[src/rtl/router_pkt_tx.sv]
// Packet transmitter: buffers one payload, then emits header, payload and
// parity bytes to the router with busy back-pressure.
module router_pkt_tx #(
   parameter int WIDTH = 8
) (
   input  logic             clock,
   input  logic             reset,
   input  logic             start,
   input  logic [1:0]       dest_addr,
   input  logic [5:0]       pay_len,
   input  logic             inject_err,
   input  logic [WIDTH-1:0] pay_data,
   input  logic             pay_valid,
   output logic             pay_ready,
   input  logic             busy,
   output logic             pkt_valid,
   output logic [WIDTH-1:0] data_out,
   output logic             tx_idle,
   output logic             done
);

   localparam logic [2:0] S_IDLE    = 3'd0;
   localparam logic [2:0] S_LOAD    = 3'd1;
   localparam logic [2:0] S_HEADER  = 3'd2;
   localparam logic [2:0] S_PAYLOAD = 3'd3;
   localparam logic [2:0] S_PARITY  = 3'd4;
   localparam logic [2:0] S_DONE    = 3'd5;

   logic [2:0]       state;
   logic [5:0]       len_q;
   logic [1:0]       addr_q;
   logic             inject_q;
   logic [5:0]       count;
   logic [5:0]       index;
   logic [WIDTH-1:0] parity;
   logic [WIDTH-1:0] buffer [0:62];

   assign pay_ready = (state == S_LOAD);
   assign tx_idle   = (state == S_IDLE);

   // NOTE: the payload buffer has no reset; every entry read is written first
   // in LOAD, so resetting it would only add reset fan-out to a RAM.
   always_ff @(posedge clock) begin
      if (state == S_LOAD && pay_valid)
         buffer[count] <= pay_data;
   end

   // NOTE: all state here uses non-blocking assignments so every register
   // sees the pre-edge value of every other register.
   always_ff @(posedge clock or posedge reset) begin
      if (reset) begin
         state     <= S_IDLE;
         len_q     <= '0;
         addr_q    <= '0;
         inject_q  <= 1'b0;
         count     <= '0;
         index     <= '0;
         parity    <= '0;
         data_out  <= '0;
         pkt_valid <= 1'b0;
         done      <= 1'b0;
      end else begin
         done <= 1'b0;
         case (state)
            S_IDLE: begin
               if (start && pay_len != 6'd0 && dest_addr != 2'd3) begin
                  len_q    <= pay_len;
                  addr_q   <= dest_addr;
                  inject_q <= inject_err;
                  count    <= '0;
                  parity   <= {pay_len, dest_addr};
                  state    <= S_LOAD;
               end
            end
            S_LOAD: begin
               if (pay_valid) begin
                  count  <= count + 6'd1;
                  parity <= parity ^ pay_data;
                  if (count == len_q - 6'd1) begin
                     data_out  <= {len_q, addr_q};
                     pkt_valid <= 1'b1;
                     state     <= S_HEADER;
                  end
               end
            end
            S_HEADER: begin
               if (!busy) begin
                  data_out <= buffer[0];
                  index    <= 6'd1;
                  state    <= S_PAYLOAD;
               end
            end
            S_PAYLOAD: begin
               if (!busy) begin
                  if (index < len_q) begin
                     data_out <= buffer[index];
                     index    <= index + 6'd1;
                  end else begin
                     // Parity goes out with pkt_valid low to mark end of packet.
                     data_out  <= parity ^ {{(WIDTH-1){1'b0}}, inject_q};
                     pkt_valid <= 1'b0;
                     state     <= S_PARITY;
                  end
               end
            end
            S_PARITY: begin
               if (!busy) begin
                  data_out <= '0;
                  done     <= 1'b1;
                  state    <= S_DONE;
               end
            end
            S_DONE:  state <= S_IDLE;
            default: state <= S_IDLE;
         endcase
      end
   end

endmodule

[config.mk]
export PLATFORM = asap7
export DESIGN_NAME = router_pkt_tx
export DESIGN_NICKNAME = d
export VERILOG_FILES = /design/src/rtl/router_pkt_tx.sv
export SDC_FILE = /design/constraint.sdc
export NUM_CORES = 1
export LEC_CHECK = 0
export ABC_AREA = 1
export BUFFER_PORTS_ARGS = -buffer_cell BUFx4_ASAP7_75t_R
export CAP_MARGIN = 20
export CORE_MARGIN = 0.75
export CORE_UTILIZATION = 30
export CORNER = BC
export CTS_BUF_LIST = BUFx4_ASAP7_75t_R
export DETAILED_ROUTE_END_ITERATION = 8
export GPL_ROUTABILITY_DRIVEN = 0
export HOLD_SLACK_MARGIN = 2.0
export MAX_ROUTING_LAYER = M5
export SYNTH_ARGS = -nofsm -noshare
export SYNTH_HDL_FRONTEND = slang
export SYNTH_SLANG_ARGS = --single-unit
[constraint.sdc]
# times in ps, capacitances in fF
create_clock -name clock -period 635 [get_ports clock]
set_clock_uncertainty 5 [all_clocks]
set_input_delay 95.25 -clock clock [delete_from_list [all_inputs] [get_ports clock]]
set_output_delay 95.25 -clock clock [all_outputs]
set_load 5 [all_outputs]
# ---- Yosys cells after proc, flatten, opt, wreduce, memory -nomap -nowiden
# Memories as Yosys holds them, arrays and structs flattened.
# Index checks and enable logic that the tools add are counted.
dict set report word_totals {
  register_bits 42
  latchBits 0
  mem_bits_rw 504
  romBits 0
  inputBits 22
  output_inout_bits 12
  wordCells 80
  mem_count 1
}
# name depth word_bits read_ports rd_clocked_by_memory_dff wr line_no
set memory_table {}
lappend memory_table {buffer 63 8 2 0 1 36} ;# logic [WIDTH-1:0] buffer [0:62];
dict set report op_classes {
  add_sub_neg 3
  multipliers 0
  n_div 0
  order_cmp 1
  eq_ne 14
  shifts 0
  mux 34
  bitwise 2
  n_reduce_logical 15
}
# operator count
set op_table {}
lappend op_table {{2-to-1 mux 8 bit} 8}
lappend op_table {{one-hot mux 8 bit (4 select lines)} 1}
lappend op_table {{2-to-1 mux 6 bit} 5}
lappend op_table {{one-hot mux 6 bit (2 select lines)} 2}
lappend op_table {{2-to-1 mux 3 bit} 7}
lappend op_table {{one-hot mux 8 bit (2 select lines)} 1}
lappend op_table {{one-hot mux 3 bit (5 select lines)} 1}
lappend op_table {{inequality test 2 bit (second input constant)} 7}
lappend op_table {{adder 6 x 1 -> 6 bit (second input constant)} 2}
lappend op_table {{2-to-1 mux 1 bit} 8}
lappend op_table {{XOR 8 x 1 -> 8 bit} 1}
lappend op_table {{XOR 8 bit} 1}
lappend op_table {{AND reduction 7 bit} 1}
lappend op_table {{equality test 3 x 2 -> 1 bit (second input constant)} 2}
lappend op_table {{equality test 6 bit} 1}
lappend op_table {{< comparator 6 bit} 1}
lappend op_table {{AND reduction 6 bit} 1}
lappend op_table {{nonzero test 2 bit} 3}
lappend op_table {{nonzero test 6 bit} 1}
lappend op_table {{subtractor 6 x 1 -> 6 bit (second input constant)} 1}
lappend op_table {{AND reduction 5 bit} 1}
lappend op_table {{inequality test 2 x 1 -> 1 bit (second input constant)} 2}
lappend op_table {{AND reduction 4 bit} 1}
lappend op_table {{nonzero test 4 bit} 1}
lappend op_table {{7 further kinds} 9}

# ---- Depth between registers and ports, before layout
# Gate-level depths: netlist of run 1.
dict set report logic_depth {
  ltp_word 5
  ltp_mapped 12
  ltp_nobuf 11
}

# ---- Worst setup path before layout of run 1
# Ideal clock, no wire load.
dict set report synth_timing {
  path_type {input to register}
  from {input pay_len[3]}
  to {register parity[0]}
  t_arrival_ps 243.4
  required_time_ps 615.3
  slack_ps 371.9
  path_stages 8
  path_buffers 1
  path_cell_list {INVx1 -> NAND2x1 -> OR5x1 -> NAND2x1 -> NOR2x1 -> NOR2x1 -> BUFx2 -> OA21x2}
}
dict set report synth_between {
  elab_chain_cells 5
}
# item line_no
set synth_lines {}
lappend synth_lines {{start, declared} 10} ;# input logic [5:0] pay_len,
lappend synth_lines {{nonzero test 6 bit} 66} ;# if (start && pay_len != 6'd0 && dest_addr != 2'd3) begin
lappend synth_lines {{logical AND 1 bit (2 in series)} 66}
lappend synth_lines {{inequality test 2 x 1 -> 1 bit (no source line)} -}
lappend synth_lines {{AND reduction 3 bit (no source line)} -}
lappend synth_lines {{end signal, assigned} 71} ;# parity <= {pay_len, dest_addr};
lappend synth_lines {{end signal, assigned} 78} ;# parity <= parity ^ pay_data;
lappend synth_lines {{end, declared} 35} ;# logic [WIDTH-1:0] parity;
# Every way passes these cells.
# A chain may end at the register's enable or synchronous reset.

# ---- Final worst setup path of run 1
dict set report layout_timing {
  from {register index[0]}
  to {register data_out[6]}
}
dict set report layout_between {
  elab_chain_cells 4
  elab_cells_between_ends 5
  classes_between {1 x order compare; 3 x mux; 1 x memory}
}
# item line_no
set layout_lines {}
lappend layout_lines {{start, declared} 34} ;# logic [5:0] index;
lappend layout_lines {{start signal, assigned} 97} ;# index <= index + 6'd1;
lappend layout_lines {{memory (63 x 8 bit) / < comparator 6 bit (equally long branches)} -}
lappend layout_lines {{2-to-1 mux 8 bit *} 95} ;# if (index < len_q) begin
lappend layout_lines {{2-to-1 mux 8 bit *} 94} ;# if (!busy) begin
lappend layout_lines {{one-hot mux 8 bit (4 select lines) *} 64} ;# case (state)
lappend layout_lines {{end signal, assigned} 80} ;# data_out <= {len_q, addr_q};
lappend layout_lines {{end signal, assigned} 96} ;# data_out <= buffer[index];
lappend layout_lines {{end signal, assigned} 100} ;# data_out <= parity ^ {{(WIDTH-1){1'b0}}, inject_q};
lappend layout_lines {{end, declared} 17} ;# output logic [WIDTH-1:0] data_out,
# Mark *: on every way between the ends. The rest lies on a longest branch, timed or not. The select of a mux whose other input is x is not followed.

==> run metrics, run 1 <==
status=finished, violations left; failing checks=slew limit; core area=around 0.0013 mm²; class of the most critical setup path=reg -> reg; unrepaired setup endpoints after global routing=false; CTS H-tree lvls=3; commonest non-fill, non-tap cell in the layout=DFFHQNx1; CTS Buf Count=between 90 and 100; Combinational Power Share=0.432; placed cells=3,085; post-CTS setup buffer count=0; post-CTS sizing=0; Worst setup EP type=flop; Arr. time, crit path=about 510 ps; pre-CTS setup slack=roughly 210 ps; Crit-path slowest cell=AOI211x1; DRT Pass-1 Iters=4; Tot GR Track Use=0.102; crit-path max FO=82; Synth-to-Final Area Change=3.31%; switch share=0.386; headroom to the max-slew limit=-0.0469; Max-Cap Viols=0; Clock transition at path regs=14 ps; top cell type's share of synthesized area=0.373; Final ANT Viol Nets=0; peak supply drop=about 4.2 mV; cell taking the most area after synthesis=DFFHQNx1; worst flop-to-flop path startpoint=index[0]; Synth Cell Area=between 300 and 400 µm²; diode count=0; sequential power share=0.356; drc violations=0; Ys Warns=1; CTS tree=built; hold depth=2; NetSw=~1.9 mW; fillers=approximately 5.8k; Hold-fix buffers, CTS=0; hold path start=inject_err; footprint of the multi-input gates=between 200 and 250 µm²; achievable clock frequency=2280 MHz; Synth Instances=between 2k and 3k; syn avg cell area=between 0.1 and 0.15 µm²; Worst EP required=a little over 700 ps; WL final=9490 µm; Leakage=around 270 nW; post-route setup slack=just under 200 ps; clock power share=0.212; WL/cell=2.93 µm; max-slew violations=20; Worst setup SP type=flop; buffers added on ports=33; ys async rst share=0.0769; launch point of the worst path=index[0]; Tcrit/Tclk final=0.689; most frequent cells in the layout=DFFHQNx1, NAND2x1, OA21x2; clk sinks=roughly 550; Synth area leaders=DFFHQNx1, OA21x2, NAND2x1, AO21x1, NOR2x1; CTS root buffer=BUFx4; DRT iter0 DRCs=just under 600; number of vias per cell=8.07; I/O Pins=34; Setup TNS=0 ps; vias in the first global route=around 22k; synthesis-stage register bit count=546; Worst R2R Path Depth=10; Final nets=around 2.9k; via count=~26k; Initial Utilization=0.301; internal power=3.00 mW; Main synth FF type=DFFHQNx1; CP Cell Sequence=BUFx6f -> INVx4 -> BUFx6f -> AOI211x1 -> OAI21x1 -> NAND3x1 -> AOI21x1 -> NOR2x1 -> OAI21x1 -> AOI21x1; chip height=about 38 µm; Site Rows=between 100 and 150; Overall Power=4.89 mW; # setup viols final=0; path type of the worst min-delay path=in -> reg; hpwl dp=5670 µm; Max stage delay on crit path=a little over 60 ps; die area=about 0.0014 mm²; Yosys cell types=42; CTS Buffer Depth=3; minimum clock period after layout=438 ps; overflow left after global routing=0; register area=around 160 µm²; largest net degree at the start of global routing=83; Die X=37.8 µm; register area share after synthesis=0.413; worst skew pair latency=around 84 ps; first-pass GRT wire length=approximately 14,000 µm; Hold Vio Cnt, Final=0; final cell count without fillers=about 3.2k; Worst Tran Pin Value=335 ps; layout cell share with drive strength beyond 1=0.277; P per Cell Area=about 12,000 mW/mm²
==> worst paths after layout <==
check / slack [ps] / end
setup / recovery: 197 / data_out[6]
hold / removal: 25 / inject_q
setup reg to reg: 197 / data_out[6]
hold reg to reg: 39 / buffer[40][5]
max in group asynchronous: 549 / data_out[3]
min in group asynchronous: 39 / addr_q[1]
==> final cells by class <==
type,instances,share of cell area
Clock buffer,149,0.0373
Clock inverter,9,0.00129
Inverter,70,0.00830
Multi-Input combinational cell,2039,0.512
Sequential cell,546,0.400
Tap cell,336,0.0241
Tie cell,42,0.00451
Timing Repair Buffer,52,0.0131
==> critical path, delay by kind of cell, from the launching register on <==
kind                   cells  cell delay [ps]
AO/OA/AOI/OAI              5              119
buffers and inverters      3              113
flip-flops                 1               45
AND/OR/NAND/NOR            2               24
==> Yosys cell counts (2+ instances only) <==
library cell	n
NOR3x1	6
INVx1	59
XOR2x2	8
OA21x2	456
AOI21x1	143
NAND3x2	2
AO21x1	254
AND3x1	39
AND2x4	4
BUFx6f	3
AND2x2	45
OAI22x1	62
AND3x4	6
OAI21x1	169
BUFx2	183
OR2x2	15
AND3x2	3
NAND3x1	27
NOR2x2	3
XNOR2x2	7
AOI211x1	37
DFFHQNx1	504
NAND2x2	24
OA22x2	8
INVx3	4
BUFx4f	4
NOR2x1	231
DFFASRHQNx1	42
BUFx3	54
BUFx5	2
AO21x2	2
BUFx4	2
MAJx2	2
OR4x1	5
OR5x1	4
INVx2	6
NAND2x1	475
==> metrics by stage <==
step	area [µm²]	util	hold WS [ps]
after floorplan	396	-	37.8
after global placement	392	0.299	38.9
after detailed placement	392	0.299	38.7
after CTS	407	0.311	13.9
after global routing	407	0.311	13.8
final	407	0.311	24.7
==> power by group through the flow <==
stage	clock network, mW	registers, mW	logic (mW)
floorplan	0	1.74	1.83
global placement	0	1.79	2.08
detailed placement	0	1.79	2.09
CTS	1.05	1.74	2.09
global route	1.09	1.75	2.19
finish	1.04	1.74	2.11
==> kinds of logic after synthesis <==
logic type	synth area share
DFF	0.413
adders and majority gates	0.000666
buffers and inverters	0.0584
AOI/OAI and AO/OA	0.310
and+or+nand+nor	0.212
other	0.000111
xor gates and xnor gates	0.00610
==> per-layer routing <==
metal / vias to the layer above / GRT usage / wire length (µm)
M6: 0 / - / 0
M4: 168 / 0.0178 / 777
M7: - / - / 0
M5: 0 / 0.0150 / 192
M3: 1248 / 0.148 / 4360
M1: 9643 / - / -
M2: 15097 / 0.203 / 4160
==> sequential cells by signal (all words and copies together), names as in the netlist <==
register and cells:
addr_q 2, state 3, inject_q 1, parity 8, buffer 504, done 1, pkt_valid 1, data_out 8
len_q 6, index 6, count 6
Note: power is estimated with default switching activity, not from simulation.
==> run 2: changes to the inputs <==
==> constraint.sdc (replaced) <==
# times in ps, capacitances in fF
create_clock -name clock -period 420 [get_ports clock]
set_clock_uncertainty 5 [all_clocks]
set_input_delay 63 -clock clock [delete_from_list [all_inputs] [get_ports clock]]
set_output_delay 63 -clock clock [all_outputs]
set_load 5 [all_outputs]
==> run metrics, run 2 (synthesis results as in run 1) <==
Worst EP required=489 ps (was 706 ps); CTS tree=built (unchanged); P per Cell Area=17,800 mW/mm² (was 12,000 mW/mm²); Final nets=2,901 (was 2,869); switch share=0.385 (was 0.386); Cell Area, Placed=393 µm² (was 392 µm²); status=completed (was finished, violations left); layout cell share with drive strength beyond 1=0.284 (was 0.277); die area=0.00143 mm² (unchanged); peak supply drop=5.85 mV (was 4.22 mV); Arr. time, crit path=396 ps (was 509 ps); biggest regs=buffer x504, data_out x8, parity x8 (unchanged); Site Rows=134 (unchanged); # setup viols final=0 (unchanged); WL final=9260 µm (was 9490 µm); Initial Utilization=0.301 (unchanged); headroom to the max-slew limit=0.0449 (was -0.0469); CTS H-tree lvls=3 (unchanged); Worst Tran Pin Value=306 ps (was 335 ps); drc violations=0 (unchanged); I/O Pins=34 (unchanged); unrepaired setup endpoints after global routing=false (unchanged); Clock transition at path regs=14 ps (about the same); minimum clock period after layout=327 ps (was 438 ps); Tot GR Track Use=0.100 (was 0.102); core area=0.00131 mm² (unchanged); Final ANT Viol Nets=0 (unchanged); Biggest register=buffer (unchanged); Combinational Power Share=0.430 (was 0.432); fillers=5,866 (was 5,820); hpwl dp=5510 µm (was 5670 µm); internal power=4.47 mW (was 3.00 mW); Synth-to-Final Area Change=3.84% (was 3.31%); largest net degree at the start of global routing=90 (was 83); commonest non-fill, non-tap cell in the layout=DFFHQNx1 (unchanged); chip height=37.8 µm (unchanged); CTS root buffer=BUFx4 (unchanged); Setup TNS=0 ps (unchanged); clk sinks=546 (unchanged); number of vias per cell=7.87 (was 8.07); buffers added on ports=33 (unchanged); Leakage=270 nW (was 268 nW); diode count=0 (unchanged); M2 global-route usage=0.202 (was 0.203); GR Util M4=0.0161 (was 0.0178); max-slew violations=0 (was 20); Hold Vio Cnt, Final=0 (unchanged); vias in the first global route=22.4k (was 22.2k); Worst setup EP type=flop (unchanged); CTS Buffer Depth=3 (unchanged); path type of the worst min-delay path=in -> async (was in -> reg); register area=163 µm² (unchanged); first-pass GRT wire length=13,700 µm (was 13,900 µm); busiest grt layer=M2 (unchanged); Die X=37.8 µm (unchanged); sequential power share=0.361 (was 0.356); Worst setup SP type=flop (unchanged); WL/cell=2.83 µm (was 2.93 µm); worst skew pair latency=84 ps (about the same); CTS Buf Count=96 (unchanged); DRT Pass-1 Iters=4 (unchanged); final instance area=409 µm² (was 407 µm²); NetSw=2.80 mW (was 1.89 mW); clock power share=0.209 (was 0.212); DRT iter0 DRCs=522 (was 578); Max-Cap Viols=0 (unchanged); overflow left after global routing=0 (unchanged); crit-path max FO=16 (was 82); achievable clock frequency=3060 MHz (was 2280 MHz); max reg flops=504 (unchanged); M3 Use GR=0.144 (was 0.148); most frequent cells in the layout=DFFHQNx1, NAND2x1, OA21x2 (unchanged); class of the most critical setup path=reg -> reg (unchanged); footprint of the multi-input gates=208 µm² (unchanged); Tcrit/Tclk final=0.779 (was 0.689); via count=25.8k (was 26.2k)
run 2: cell count changes in the layout (fill, tap and decap cells not counted), sizes merged:
cell,previous run,this run
BUF,201,223
INV,79,85
run 2: through the flow:
step,total power [mW],cells,hold WS (ps),worst slack [ps],util
2_1_floorplan,5.39,2946,37.8,182,-
3_3_place_gp,5.79,3098,38.8,84.5,0.300
3_5_place_dp,5.79,3098,38.8,84.7,0.300
4_1_cts,7.27,3271,5.78,89.7,0.312
5_1_grt,7.50,3271,6.55,80.3,0.312
6_report,7.27,3271,15.3,92.8,0.312
run 2: path summary, 6_finish.rpt:
kind / startpoint / to / slack [ps] / depth (start not counted)
setup reg to reg: state[0] / buffer[14][0] / 93 / 7
hold / removal: reset / parity[0] / 15 / 2
setup / recovery: state[0] / buffer[14][0] / 93 / 7
min in group clock: pay_len[3] / len_q[3] / 16 / 4
hold reg to reg: buffer[44][0] / buffer[44][0] / 39 / 2
max in group asynchronous: reset / index[2] / 312 / 3
run 2: routing by layer:
| metal | up-vias | share of wire | wire, µm |
|---|---|---|---|
| M4 | 172 | 0.073 | 675 |
| M1 | 9703 | - | - |
| M7 | - | 0 | 0 |
| M2 | 14761 | 0.45 | 4180 |
| M6 | 0 | 0 | 0 |
| M5 | 0 | 0.021 | 194 |
| M3 | 1117 | 0.45 | 4210 |
run 2: power by group through the flow:
stage / combinational, mW / clock [mW] / sequential [mW]
after floorplan: 2.76 / 0 / 2.63
after global placement: 3.10 / 0 / 2.69
after detailed placement: 3.10 / 0 / 2.69
after CTS: 3.11 / 1.53 / 2.63
after global routing: 3.25 / 1.61 / 2.64
final: 3.13 / 1.52 / 2.63
run 2: cell type report:
cell class / count / share of cell area
inverters: 70 / 0.00826
clock buffers: 139 / 0.0346
repair buffers: 84 / 0.0197
multi-input cells: 2039 / 0.509
tie cells: 42 / 0.00449
flip-flops and latches: 546 / 0.398
well taps: 336 / 0.0239
clock inverters: 15 / 0.00214
run 2: critical path: stages, from the launching register on:
cell and delay [ps]:
DFFASRHQNx1 52, INVx2 15, AND3x1 23, AND2x2 30, AND4x1 95, NAND2x2 47, NAND2x1 19, OA21x2 18
run 2: repair_timing:
item	CTS	global route
setup buffers	0	0
resized for setup	0	0
hold buffers	19	0
hold endpoints to repair	14	0
==> run 3: changes to the inputs <==
==> constraint.sdc (replaced) <==
# times in ps, capacitances in fF
create_clock -name clock -period 300 [get_ports clock]
set_clock_uncertainty 5 [all_clocks]
set_input_delay 45 -clock clock [delete_from_list [all_inputs] [get_ports clock]]
set_output_delay 45 -clock clock [all_outputs]
set_load 5 [all_outputs]
==> run metrics, run 3 (synthesis results as in run 1) <==
# setup viols final=0 (unchanged); hpwl dp=5930 µm (was 5510 µm); CP Cell Sequence=BUFx3 -> BUFx24 -> AO21x1 -> AOI21x1 -> OAI21x1 -> AO21x1 -> AND2x2 -> NOR2x1 -> OAI21x1 -> AOI21x1 (was INVx2 -> AND3x1 -> AND2x2 -> AND4x1 -> NAND2x2 -> NAND2x1 -> OA21x2); worst flop-to-flop path startpoint=index[0] (was state[0]); first-pass GRT wire length=13,900 µm (was 13,700 µm); layout cell share with drive strength beyond 1=0.308 (was 0.284); Biggest register=buffer (unchanged); max reg flops=504 (unchanged); Max stage delay on crit path=43 ps (was 95 ps); Final nets=2,992 (was 2,901); Tcrit/Tclk final=0.935 (was 0.779); post-layout util=0.319 (was 0.312); CTS Buffer Depth=3 (unchanged); DRT Pass-1 Iters=4 (unchanged); fillers=5,812 (was 5,866); Setup TNS=0 ps (unchanged); I/O Pins=34 (unchanged); diode count=0 (unchanged); via count=26.2k (was 25.8k); register area=163 µm² (unchanged); worst skew pair latency=84 ps (about the same); core area=0.00131 mm² (unchanged); minimum clock period after layout=281 ps (was 327 ps); FF-to-FF setup slack=19 ps (was 93 ps); Crit-path slowest cell=DFFASRHQNx1 (was AND4x1); CTS root buffer=BUFx4 (unchanged); Initial Utilization=0.301 (unchanged); Leakage=280 nW (was 270 nW); reg2reg end=data_out[3] (was buffer[14][0]); P per Cell Area=24,700 mW/mm² (was 17,800 mW/mm²); clk sinks=546 (unchanged); max-slew violations=0 (unchanged); number of vias per cell=7.78 (was 7.87); placed cells=3,160 (was 3,098); overflow left after global routing=0 (unchanged); post-CTS sizing=0 (unchanged); unrepaired setup endpoints after global routing=false (unchanged); launch point of the worst path=index[0] (was state[0]); Final ANT Viol Nets=0 (unchanged); WL final=9310 µm (was 9260 µm); headroom to the max-slew limit=0.501 (was 0.0449); CTS H-tree lvls=3 (unchanged); CTS tree=built (unchanged); status=completed (unchanged); Die X=37.8 µm (unchanged); achievable clock frequency=3560 MHz (was 3060 MHz); WL/cell=2.76 µm (was 2.83 µm); biggest regs=buffer x504, data_out x8, parity x8 (unchanged); final instance area=419 µm² (was 409 µm²); Worst EP required=361 ps (was 489 ps); Arr. time, crit path=342 ps (was 396 ps); vias in the first global route=22.8k (was 22.4k); drc violations=0 (unchanged); commonest non-fill, non-tap cell in the layout=DFFHQNx1 (unchanged); Clock transition at path regs=14 ps (about the same); buffers added on ports=33 (unchanged); Site Rows=134 (unchanged); class of the most critical setup path=reg -> reg (unchanged); final cell count without fillers=3,370 (was 3,271); path type of the worst min-delay path=in -> reg (was in -> async); Cell Area, Placed=400 µm² (was 393 µm²); chip height=37.8 µm (unchanged); Worst R2R Path Depth=10 (was 7); Worst setup SP type=flop (unchanged); most frequent cells in the layout=DFFHQNx1, NAND2x1, OA21x2 (unchanged); Setup crit end=data_out[3] (was buffer[14][0]); largest net degree at the start of global routing=57 (was 90); Tot GR Track Use=0.101 (was 0.100); DRT iter0 DRCs=517 (was 522); Synth-to-Final Area Change=6.21% (was 3.84%); Worst Tran Pin Value=160 ps (was 306 ps); Hold Vio Cnt, Final=0 (unchanged); Max-Cap Viols=0 (unchanged); footprint of the multi-input gates=208 µm² (unchanged); crit-path max FO=56 (was 16); die area=0.00143 mm² (unchanged); peak supply drop=10.0 mV (was 5.85 mV); Worst setup EP type=flop (unchanged); CTS Buf Count=95 (was 96)
==> run 3: worst min-delay path by stage <==
stage                     depth (start not counted)     startpoint       endpoint  slack [ps]
after floorplan                                   1      parity[2]      parity[2]          38
after detailed placement                          2  buffer[61][2]  buffer[61][2]          39
after CTS                                         5     pay_len[1]       len_q[1]           3
after global placement                            2  buffer[48][1]  buffer[48][1]          39
after global routing                              5     pay_len[5]       len_q[5]           5
final                                             2    pay_data[6]  buffer[14][6]          12
==> run 3: timing repair <==
item	CTS	global route
endpoints found under the hold margin	109	1
hold buffers	46	1
setup buffers	0	2
endpoints found under the setup margin	0	9
==> run 3: critical path, delay by kind of cell (launching register included) <==
family          cells  cell delay [ps]
flops               1               43
buf+inv             2               46
simple gates        2               25
compound gates      6               98
==> run 3: power breakdown <==
| group | internal [mW] | switching, mW | total (mW) | leakage, nW |
|---|---|---|---|---|
| Combinational | 1.92 | 2.60 | 4.53 | 201 |
| Sequential | 3.33 | 0.319 | 3.65 | 68.3 |
| Clock | 1.12 | 1.03 | 2.16 | 11.4 |
| Total | 6.38 | 3.95 | 10.3 | 280 |
==> run 3: layout make-up <==
cell class              count  share of cell area
repair buffers            176              0.0405
tie cells                  42             0.00439
clock inverters            20             0.00279
flip-flops and latches    546               0.389
clock buffers             141              0.0344
inverters                  70             0.00808
well taps                 336              0.0234
multi-input cells        2039               0.498
==> run 3: through the flow <==
step	hold slack [ps]	total power, mW	setup slack (ps)
floorplan	37.8	7.55	61.9
CTS	3.03	10.3	3.07
finish	11.5	10.3	19.4
global route	4.50	10.7	4.00
detailed placement	38.8	8.20	24.8
global placement	39.0	8.20	27.4
==> run 3: routing by layer <==
layer  wire [µm]  vias up  track usage  part of all wire
M1             -     9893            -                 -
M2          4110    15100        0.199              0.44
M3          4350     1080        0.149              0.47
M4           687      155       0.0176             0.074
M5           154        0       0.0132             0.017
M6             0        0            -                 0
M7             0        -            -                 0
